**src/rtl/cabin_call_pulse_gen_if.sv**
```systemverilog
// Cabin call button bundle: raw button in, debounced level and event flags out.
interface cabin_call_pulse_gen_if;
   logic btn_raw;
   logic en_pulse;
   logic btn_level;
   logic busy;
   logic drop_pulse;

   // Button source / event consumer side
   modport master (
      output btn_raw,
      input  en_pulse,
      input  btn_level,
      input  busy,
      input  drop_pulse
   );

   // Debouncer side
   modport slave (
      input  btn_raw,
      output en_pulse,
      output btn_level,
      output busy,
      output drop_pulse
   );
endinterface

```
**src/rtl/cabin_call_pulse_gen.sv**
```systemverilog
// Cabin call button debouncer: synchronizes a bouncing button, qualifies
// level changes over DEBOUNCE_CYCLES stable samples, and emits one enable
// pulse per accepted press, suppressing presses inside a holdoff window.
module cabin_call_pulse_gen #(
   parameter int unsigned DEBOUNCE_CYCLES = 4,
   parameter int unsigned HOLDOFF_CYCLES  = 8
) (
   input  logic                  clk,
   input  logic                  reset,
   cabin_call_pulse_gen_if.slave bus
);

   typedef enum logic [1:0] {
      IDLE,
      PRESS_WAIT,
      HELD,
      RELEASE_WAIT
   } state_t;

   localparam logic [7:0] DB_LIM  = 8'(DEBOUNCE_CYCLES);
   localparam logic [7:0] HO_LOAD = 8'(HOLDOFF_CYCLES);

   state_t     state, state_nxt;
   logic       sync_q, s_btn;
   logic [7:0] db_cnt, db_nxt, db_inc;
   logic [7:0] ho_cnt, ho_nxt;
   logic       accept;
   logic       level_q, level_nxt;
   logic       en_q, en_nxt;
   logic       drop_q, drop_nxt;
   logic       busy_q, busy_nxt;

   // Two-flop synchronizer for the asynchronous button input
   always_ff @(posedge clk) begin
      if (reset) begin
         sync_q <= 1'b0;
         s_btn  <= 1'b0;
      end else begin
         sync_q <= bus.btn_raw;
         s_btn  <= sync_q;
      end
   end

   // Next-state, debounce counter, holdoff counter and output flags
   always_comb begin
      state_nxt = state;
      db_nxt    = db_cnt;
      level_nxt = level_q;
      accept    = 1'b0;
      db_inc    = db_cnt + 8'd1;

      case (state)
         IDLE: begin
            db_nxt = '0;
            if (s_btn) begin
               if (DB_LIM == 8'd1) begin
                  state_nxt = HELD;
                  level_nxt = 1'b1;
                  accept    = 1'b1;
               end else begin
                  state_nxt = PRESS_WAIT;
                  db_nxt    = 8'd1;
               end
            end
         end
         PRESS_WAIT: begin
            if (!s_btn) begin
               state_nxt = IDLE;
               db_nxt    = '0;
            end else if (db_inc == DB_LIM) begin
               state_nxt = HELD;
               db_nxt    = '0;
               level_nxt = 1'b1;
               accept    = 1'b1;
            end else begin
               db_nxt = db_inc;
            end
         end
         HELD: begin
            db_nxt = '0;
            if (!s_btn) begin
               if (DB_LIM == 8'd1) begin
                  state_nxt = IDLE;
                  level_nxt = 1'b0;
               end else begin
                  state_nxt = RELEASE_WAIT;
                  db_nxt    = 8'd1;
               end
            end
         end
         RELEASE_WAIT: begin
            if (s_btn) begin
               state_nxt = HELD;
               db_nxt    = '0;
            end else if (db_inc == DB_LIM) begin
               state_nxt = IDLE;
               db_nxt    = '0;
               level_nxt = 1'b0;
            end else begin
               db_nxt = db_inc;
            end
         end
         default: begin
            state_nxt = IDLE;
            db_nxt    = '0;
         end
      endcase

      // An accept only reloads holdoff when the window has fully expired;
      // otherwise the counter keeps draining and the press is flagged dropped.
      en_nxt   = 1'b0;
      drop_nxt = 1'b0;
      ho_nxt   = ho_cnt;
      if (accept && (ho_cnt == '0)) begin
         en_nxt = 1'b1;
         ho_nxt = HO_LOAD;
      end else begin
         if (accept) begin
            drop_nxt = 1'b1;
         end
         if (ho_cnt != '0) begin
            ho_nxt = ho_cnt - 8'd1;
         end
      end
      busy_nxt = (ho_nxt != '0);
   end

   // State and registered outputs; reset overrides every pending event
   always_ff @(posedge clk) begin
      if (reset) begin
         state   <= IDLE;
         db_cnt  <= '0;
         ho_cnt  <= '0;
         level_q <= 1'b0;
         en_q    <= 1'b0;
         drop_q  <= 1'b0;
         busy_q  <= 1'b0;
      end else begin
         state   <= state_nxt;
         db_cnt  <= db_nxt;
         ho_cnt  <= ho_nxt;
         level_q <= level_nxt;
         en_q    <= en_nxt;
         drop_q  <= drop_nxt;
         busy_q  <= busy_nxt;
      end
   end

   assign bus.en_pulse   = en_q;
   assign bus.btn_level  = level_q;
   assign bus.busy       = busy_q;
   assign bus.drop_pulse = drop_q;

endmodule
```
**src/flat_wrapper.sv**
```systemverilog
// flat-port wrapper written by rule: the top's interface ports become plain ports
module cabin_call_pulse_gen_flat 
#(
   parameter int unsigned DEBOUNCE_CYCLES = 4,
   parameter int unsigned HOLDOFF_CYCLES  = 8
)
  (clk, reset, bus_btn_raw, bus_en_pulse, bus_btn_level, bus_busy, bus_drop_pulse);
  cabin_call_pulse_gen_if bus_i ();
  input  logic clk;
  input  logic reset;
  input wire logic [$bits(bus_i.btn_raw)-1:0] bus_btn_raw;
  output wire logic [$bits(bus_i.en_pulse)-1:0] bus_en_pulse;
  output wire logic [$bits(bus_i.btn_level)-1:0] bus_btn_level;
  output wire logic [$bits(bus_i.busy)-1:0] bus_busy;
  output wire logic [$bits(bus_i.drop_pulse)-1:0] bus_drop_pulse;
  assign bus_i.btn_raw = bus_btn_raw;
  assign bus_en_pulse = bus_i.en_pulse;
  assign bus_btn_level = bus_i.btn_level;
  assign bus_busy = bus_i.busy;
  assign bus_drop_pulse = bus_i.drop_pulse;
  cabin_call_pulse_gen #(.DEBOUNCE_CYCLES(DEBOUNCE_CYCLES), .HOLDOFF_CYCLES(HOLDOFF_CYCLES)) u_core (.clk(clk), .reset(reset), .bus(bus_i));
endmodule
```
**config.mk**
```make
export PLATFORM = asap7
export DESIGN_NAME = cabin_call_pulse_gen_flat
export DESIGN_NICKNAME = d
export VERILOG_FILES = /design/src/rtl/cabin_call_pulse_gen_if.sv /design/src/rtl/cabin_call_pulse_gen.sv /design/src/flat_wrapper.sv
export SDC_FILE = /design/constraint.sdc
export NUM_CORES = 1
export LEC_CHECK = 0
export BUFFER_PORTS_ARGS = -buffer_cell BUFx2_ASAP7_75t_R
export CAP_MARGIN = 10
export CORE_ASPECT_RATIO = 1.25
export CORE_UTILIZATION = 59
export CORNER = BC
export DETAILED_ROUTE_END_ITERATION = 6
export MAX_ROUTING_LAYER = M5
export PLACE_DENSITY_LB_ADDON = 0.12
export SYNTH_ARGS = -nofsm -noshare
export SYNTH_HDL_FRONTEND = slang
export SYNTH_SLANG_ARGS = --single-unit
export TNS_END_PERCENT = 50
```
**constraint.sdc**
```tcl
# times in ps, capacitances in fF
create_clock -name clk -period 230 [get_ports clk]
set_clock_uncertainty 15 [all_clocks]
set_input_delay 11.5 -clock clk [delete_from_list [all_inputs] [get_ports clk]]
set_output_delay 11.5 -clock clk [all_outputs]
set_load 1 [all_outputs]
```
Word-level counts from Yosys, hierarchy flattened --
Cells that the tools add are included.
Word-level totals: bits of input ports 3, register bits after elaboration 24
Operators by class: equality and inequality tests 12, reduce and logical (&&, ||, !) cells 9, add/sub/neg operators 2, mux-type cells 25
Operator list (number):
- $mux W8 | 5
- $pmux W8 S4 | 1
- $reduce_bool A8 Y1 | 2
- $mux W2 | 6
- $mux W1 | 11
- $add A8 B1 Y8 const B | 1
- $eq A8 B3 Y1 const B | 1
- $logic_not A8 Y1 | 1
- $ne A2 B1 Y1 const B | 4
- $pmux W2 S4 | 1
- $sub A8 B1 Y8 const B | 1
- $reduce_and A5 Y1 | 1
- $eq A2 B2 Y1 const B | 2
- $ne A2 B2 Y1 const B | 2
- $reduce_and A4 Y1 | 1
- $ne A3 B1 Y1 const B | 1
- $ne A3 B3 Y1 const B | 1
- $eq A2 B1 Y1 const B | 1
- $logic_not A2 Y1 | 1
- $pmux W1 S2 | 1
- $reduce_bool A2 Y1 | 1
- $reduce_or A2 Y1 | 1
- $logic_and A1 B1 Y1 | 1

Longest topological paths before layout --
Gate-level depths: netlist of the first run.
depth after elaboration 8, depth in mapped cells 5, depth with buffers taken out 4

Worst setup path after synthesis of the first run --
Ideal clock, no wire load.
path kind register to register, from register u_core.db_cnt[0], to register u_core.busy_q (netlist: u_core.bus.busy), buffers on the path 0, path slack 17.2 ps, cell stages (with the launch flop) 5, clock period less this slack 212.8 ps, arrival time 182.6 ps, cell sequence DFFHQNx1 -> OR5x2 -> OR4x2 -> AOI21x1 -> AO211x2
On the way: cells in the longest elaborated chain, start to end 8
RTL lines:
- start, declared | RTL line cabin_call_pulse_gen.sv:25 | logic [7:0] db_cnt, db_nxt, db_inc;
- start signal, assigned | RTL line cabin_call_pulse_gen.sv:140 | db_cnt <= db_nxt;
- $add A8 B1 Y8 | RTL line cabin_call_pulse_gen.sv:50 | db_inc = db_cnt + 8'd1;
- $eq A8 B3 Y1 | RTL line cabin_call_pulse_gen.sv:70 | end else if (db_inc == DB_LIM) begin
- $mux W1 | RTL line cabin_call_pulse_gen.sv:70
- $mux W1 | RTL line cabin_call_pulse_gen.sv:67 | if (!s_btn) begin
- $mux W1 | RTL line cabin_call_pulse_gen.sv:52 | case (state)
- $logic_and A1 B1 Y1 | RTL line cabin_call_pulse_gen.sv:114 | if (accept && (ho_cnt == '0)) begin
- $mux W8 | RTL line cabin_call_pulse_gen.sv:114
- $reduce_bool A8 Y1 | RTL line cabin_call_pulse_gen.sv:125 | busy_nxt = (ho_nxt != '0);
- end signal, assigned | RTL line cabin_call_pulse_gen.sv:145 | busy_q <= busy_nxt;
- end, declared | RTL line cabin_call_pulse_gen.sv:31 | logic busy_q, busy_nxt;
Every way passes these cells. A chain may end at the register's enable or synchronous reset.

Worst setup path after layout of the first run --
from register u_core.db_cnt[2], to register u_core.busy_q (netlist: u_core.bus.busy)
Same word-level chain as after synthesis.

==> impl_metrics.toml, run 1 <==
[status]
run_status = "complete, no violations"

[min_path]
hold_worst_path_end = "u_core.sync_q"
worst_hold_startpoint = "bus_btn_raw"
worstHoldPathType = "primary input to flop"
worstHoldPathCells = 5

[timing]
finalCriticalPeriod_ps = 203
portion_of_the_clock_cycle_consumed_by_the_worst_path_in_the_final_layout_pct = 88.3
clock.fmax_mhz = 4920
finalMaxSlewViolations = 0
layout_setup_ws_ps = 26.8
grt_setup_unrepaired = "false"
final-hold-violation-count = 0
finalSetupViolations = 0
max_slew_margin_pct = 85.8
max_slew.worst_pin.slew_ps = 45.6
final.setup.tns_ps = 0

[placed_design]
post-place-ws_ps = 24.1
portBuffers = 6
gp_congestion = 0.524
post-dp-hpwl_um = 174
dpl.cell_count = 161

[yosys]
synth.top_cell.area_share_pct = 44.4
ys_warn_count = 1
ys_dominant_reg_cell = "DFFHQNx1_ASAP7_75t_R"
syn_area_um2 = 15.8
synth.ff_latch_count = 24
post_synth_main_area_contributors = "DFFHQNx1_ASAP7_75t_R (44%), AND3x1_ASAP7_75t_R (5.6%), NAND2x1_ASAP7_75t_R (4.4%)"
post_synth_num_cell_types = 26
synth_top_cells_by_count = "DFFHQNx1_ASAP7_75t_R (24), AND3x1_ASAP7_75t_R (10), INVx1_ASAP7_75t_R (9)"
seq_area_frac_synth_pct = 44.4
synthArstFlopShare_pct = 0
synthCells = 111
postSynthNetCount = 114
synthDominantAreaCellType = "DFFHQNx1_ASAP7_75t_R"
syn_area_per_cell_um2 = 0.142
yosys.cell_count.top_type = "DFFHQNx1_ASAP7_75t_R"

[layout]
final-instance-count-excl-fill = 172
multi_input_area_um2 = 8.14
utilization_pct = 70.9
drive_above_1_share_pct = 38.5
num-fill-cells = 132
syn2layout_area_growth_pct = 17.0
layout.nets = 134
register_area_um2 = 7.00
num_antenna_cells = 0

[clock_network]
cts_buffers = 3
ctsResizeCount = 0
tritoncts = "built"
tritoncts_num_sinks = 24
cts.reportedPaths.clkPinSlew_ps = 29
cts-root-buf = "BUFx2_ASAP7_75t_R"
htree_num_levels = 1
holdBufCountCts = 7
clockBufferDepth = 2
clock_latency_ps = 36
postcts_setup_bufs = 0

[global_routing]
track_usage_pct = 8.04
globalRoute.totalOverflow = 0
grt_max_degree = 14
vias_in_the_first_global_route = 1007
grt_pass1_wl_um = 404

[drt]
dr.first_iter.drc_count = 17
avgViaCountPerCell = 5.83
antenna_nets_post_route = 0
post-route-drc-count = 0
detail_route.first_pass.iterations = 2
totalWireLength_um = 232
vias = 1003
drt-wirelength-per-cell_um = 1.35

[critical_path]
critPathMaxFanout = 6
setup.worst_path.start_class = "flop"
max_stage_delay_ps = 49
path_class = "flop to flop"
arrival_ps = 218
ff2ff_path_depth = 4
worstPathRequired_ps = 245
r2r_start = "u_core.db_cnt[2]"
crit_chain = "OR5x2 > OR4x2 > AOI21x1 > AO211x2"
worst-r2r-setup-slack_ps = 27
timing.rr.end = "u_core.bus.busy"
cp-end-kind = "flop"
cp_slowest_cell = "DFFHQNx1_ASAP7_75t_R"

[floorplan]
boundary_pin_count = 7
coreArea_um2 = 26.0
fp.dieW_um = 6.62
die-area_um2 = 51.5
core.rowCount = 21
initial_utilization_pct = 60.6
die-height_um = 7.78

[pwr]
vdd_ir_drop_max_mv = 10.8
power_density_mw_per_mm2 = 24700
total_power_uw = 455
p_leak_uw = 0.0111

[job]
max_cap_viol_count = 0
[power by group]
part / internal (uW) / total, uW / switching, uW
clock network: 28.3 / 74.1 / 45.8
registers: 196 / 220 / 24.4
logic: 93.3 / 161 / 67.7
total: 317 / 455 / 138
[layout make-up]
cell class,instances,area share [%]
multi-input combinational,75,44.1
sequential,24,37.9
timing repair buffer,17,7.04
tap,42,6.64
inverter,10,2.45
clock buffer,4,1.82
[worst max-delay path by stage]
stage | slack [ps] | from | end
2_1_floorplan | 17 | u_core.db_cnt[0] | u_core.bus.busy
3_3_place_gp | 26 | u_core.db_cnt[2] | u_core.bus.busy
3_5_place_dp | 24 | u_core.db_cnt[2] | u_core.bus.busy
4_1_cts | 26 | u_core.db_cnt[2] | u_core.bus.en_pulse
5_1_grt | 22 | u_core.db_cnt[2] | u_core.bus.en_pulse
6_report | 27 | u_core.db_cnt[2] | u_core.bus.busy
[per-layer routing]
layer  routed length (um)  vias up  track usage (%)  part of all wire [%]
M7                      0        -                -                     0
M2                     81      541             11.1                    35
M3                    134       28             14.3                    58
M1                      -      425                -                     -
M4                      7        9             1.50                   3.0
M5                      9        0             2.77                   3.9
M6                      0        0                -                     0
[cell usage in the layout, fill, tap and decap left out, drive strengths merged]
master and n:
AND5 1, OAI21 2, AND4 7, NAND2 8
NOR2 6, AND2 7, DFFHQN 24, OR4 1
AND3 11, INV 10, XOR2 2, OR3 4
AO21 3, XNOR2 2, BUF 21, AOI211 2
OA211 4, OR2 2, AOI21 5, AO211 2
NAND3 1, OR5 1, OA21 4
[flip-flops by register name, summed over array words and instances, names as in the netlist]
name                   cells
u_core.db_cnt              8
u_core.ho_cnt              8
u_core.state               2
u_core.bus.btn_level       1
u_core.bus.busy            1
u_core.bus.drop_pulse      1
u_core.bus.en_pulse        1
u_core.s_btn               1
u_core.sync_q              1
[critical path, delay by kind of cell (launching register included)]
family             cells  cell delay (ps)
DFF                    1               49
and+or+nand+nor        2               82
AOI/OAI and AO/OA      2               51
[kinds of logic (layout without fill, tap and decap cells)]
logic type / Yosys count / after routing / share of synthesized area, %
buffers and inverters: 12 / 31 / 3.98
AND/OR/NAND/NOR: 49 / 49 / 30.0
XOR/XNOR: 4 / 4 / 4.07
flip-flops: 24 / 24 / 44.4
AO/OA/AOI/OAI: 22 / 22 / 17.6
[per-stage QoR]
| stage | hold slack (ps) | instance area, um^2 |
|---|---|---|
| 3_3_place_gp | 10.3 | 17.6 |
| 2_1_floorplan | -1.35 | 15.8 |
| 6_report | 7.19 | 18.4 |
| 3_5_place_dp | 10.4 | 17.6 |
| 5_1_grt | 5.32 | 18.4 |
| 4_1_cts | 4.83 | 18.4 |
No activity file was read; power rests on OpenSTA's default activity.
==> run 2: changes to the inputs <==
- CORE_UTILIZATION: 59 -> 50
==> run 2 against run 1 <==
Register-to-register slack got worse by 4 ps. Sequential power barely moved. Power grew 0.62%. Cell count rose by 1.2%. Critical endpoint unchanged. Global-route usage is 1.2 points lower. Worst setup slack lost 4.5 ps. Via count is 1.8% lower. Routed wire length shrank 2.2%. Die area rose by 13%.
==> impl_metrics.toml, run 2 (synthesized netlist as in run 1, its figures left out) <==
[status]
run_status = "complete, no violations"

[drt]
wl_m2_um = 89
drt-wirelength-per-cell_um = 1.30
wl_m4_um = 7
antenna_nets_post_route = 0
vias = 985
post-route-drc-count = 0
avgViaCountPerCell = 5.66
detail_route.first_pass.iterations = 2
totalWireLength_um = 227
dr.first_iter.drc_count = 21
m3_wirelength_um = 124

[clock_network]
cts_buffers = 3
tritoncts_num_sinks = 24
ctsResizeCount = 0
postcts_setup_bufs = 0
cts-root-buf = "BUFx2_ASAP7_75t_R"
clockBufferDepth = 2
holdBufCountCts = 7
clock_latency_ps = 36
htree_num_levels = 1
tritoncts = "built"
cts.reportedPaths.clkPinSlew_ps = 30

[timing]
finalMaxSlewViolations = 0
max_slew.worst_pin.slew_ps = 47.0
clock.fmax_mhz = 4820
final.setup.tns_ps = 0
finalSetupViolations = 0
portion_of_the_clock_cycle_consumed_by_the_worst_path_in_the_final_layout_pct = 90.3
holdWs_ps = 4.60
max_slew_margin_pct = 85.3
finalCriticalPeriod_ps = 208
final-hold-violation-count = 0
grt_setup_unrepaired = "false"

[layout]
syn2layout_area_growth_pct = 17.4
most_frequent_cells_in_the_layout = "DFFHQNx1_ASAP7_75t_R (24), BUFx2_ASAP7_75t_R (16), AND3x1_ASAP7_75t_R (10)"
drive_above_1_share_pct = 38.5
final_common_cell = "DFFHQNx1_ASAP7_75t_R"
layout.nets = 134
top_regs = "u_core.db_cnt (8), u_core.ho_cnt (8), u_core.state (2)"
num_antenna_cells = 0

[placed_design]
post-dp-hpwl_um = 169
gp_congestion = 0.541
portBuffers = 6

[critical_path]
setup.worst_path.start_class = "flop"
critPathMaxFanout = 6
worst-r2r-setup-slack_ps = 22
worstPathRequired_ps = 243
path_class = "flop to flop"
cp-end-kind = "flop"
arrival_ps = 221

[floorplan]
die-height_um = 8.28
core.rowCount = 22
initial_utilization_pct = 53.4
boundary_pin_count = 7
die-area_um2 = 58.1
fp.dieW_um = 7.02
coreArea_um2 = 29.5

[global_routing]
track_usage_pct = 6.89
globalRoute.totalOverflow = 0
vias_in_the_first_global_route = 966
grt_pass1_wl_um = 404
grt_max_degree = 14

[pwr]
vdd_ir_drop_max_mv = 7.00
power_density_mw_per_mm2 = 24800
p_leak_uw = 0.0111

[job]
max_cap_viol_count = 0

[min_path]
worstHoldPathType = "primary input to flop"
==> run 2: cell counts in the layout (fill, tap and decap cells not counted) <==
Identical to the previous run, type by type.
==> run 2: cell type report <==
type	instances	area [um^2]
tap	44	1.28
clock buffer	4	0.335
sequential	24	7.00
timing repair buffer	17	1.30
fill	166	11.0
multi-input combinational	75	8.14
inverter	10	0.452
==> run 2: final timing paths <==
check                                      start               to  depth (start not counted)
worst max-delay path            u_core.db_cnt[2]  u_core.bus.busy                          4
worst min register to register     u_core.sync_q     u_core.s_btn                          2
worst min-delay path                 bus_btn_raw    u_core.sync_q                          5
worst max register to register  u_core.db_cnt[2]  u_core.bus.busy                          4
==> run 2: metrics by stage <==
stage,std cells,instance area [um^2],power (uW),util [%],worst slack [ps]
after floorplan,111,15.8,360,-,17.2
after global placement,163,17.7,384,59.8,26.1
after detailed placement,163,17.7,386,59.8,22.9
after CTS,174,18.5,459,62.7,23.9
after global routing,174,18.5,471,62.7,17.7
final,174,18.5,458,62.7,22.3
==> run 2: power by group <==
| group | internal, uW | switching, uW |
|---|---|---|
| Combinational | 93.3 | 68.0 |
| Sequential | 196 | 24.8 |
| Clock | 28.3 | 47.9 |
==> run 2: metal layers <==
layer  up-vias  part of all wire, %  global-route usage, %
M7           -                    0                      -
M6           0                    0                      -
M5           0                  2.2                   2.12
M4           7                  3.1                   1.36
M3          11                   55                   11.7
M2         542                   39                   10.3
M1         425                    -                      -
==> run 2: worst max-delay path, stage by stage, from the launching register on <==
cell and delay, ps:
DFFHQNx1_ASAP7_75t_R 50, OR5x2_ASAP7_75t_R 42, OR4x2_ASAP7_75t_R 41, AOI21x1_ASAP7_75t_R 23, AO211x2_ASAP7_75t_R 28
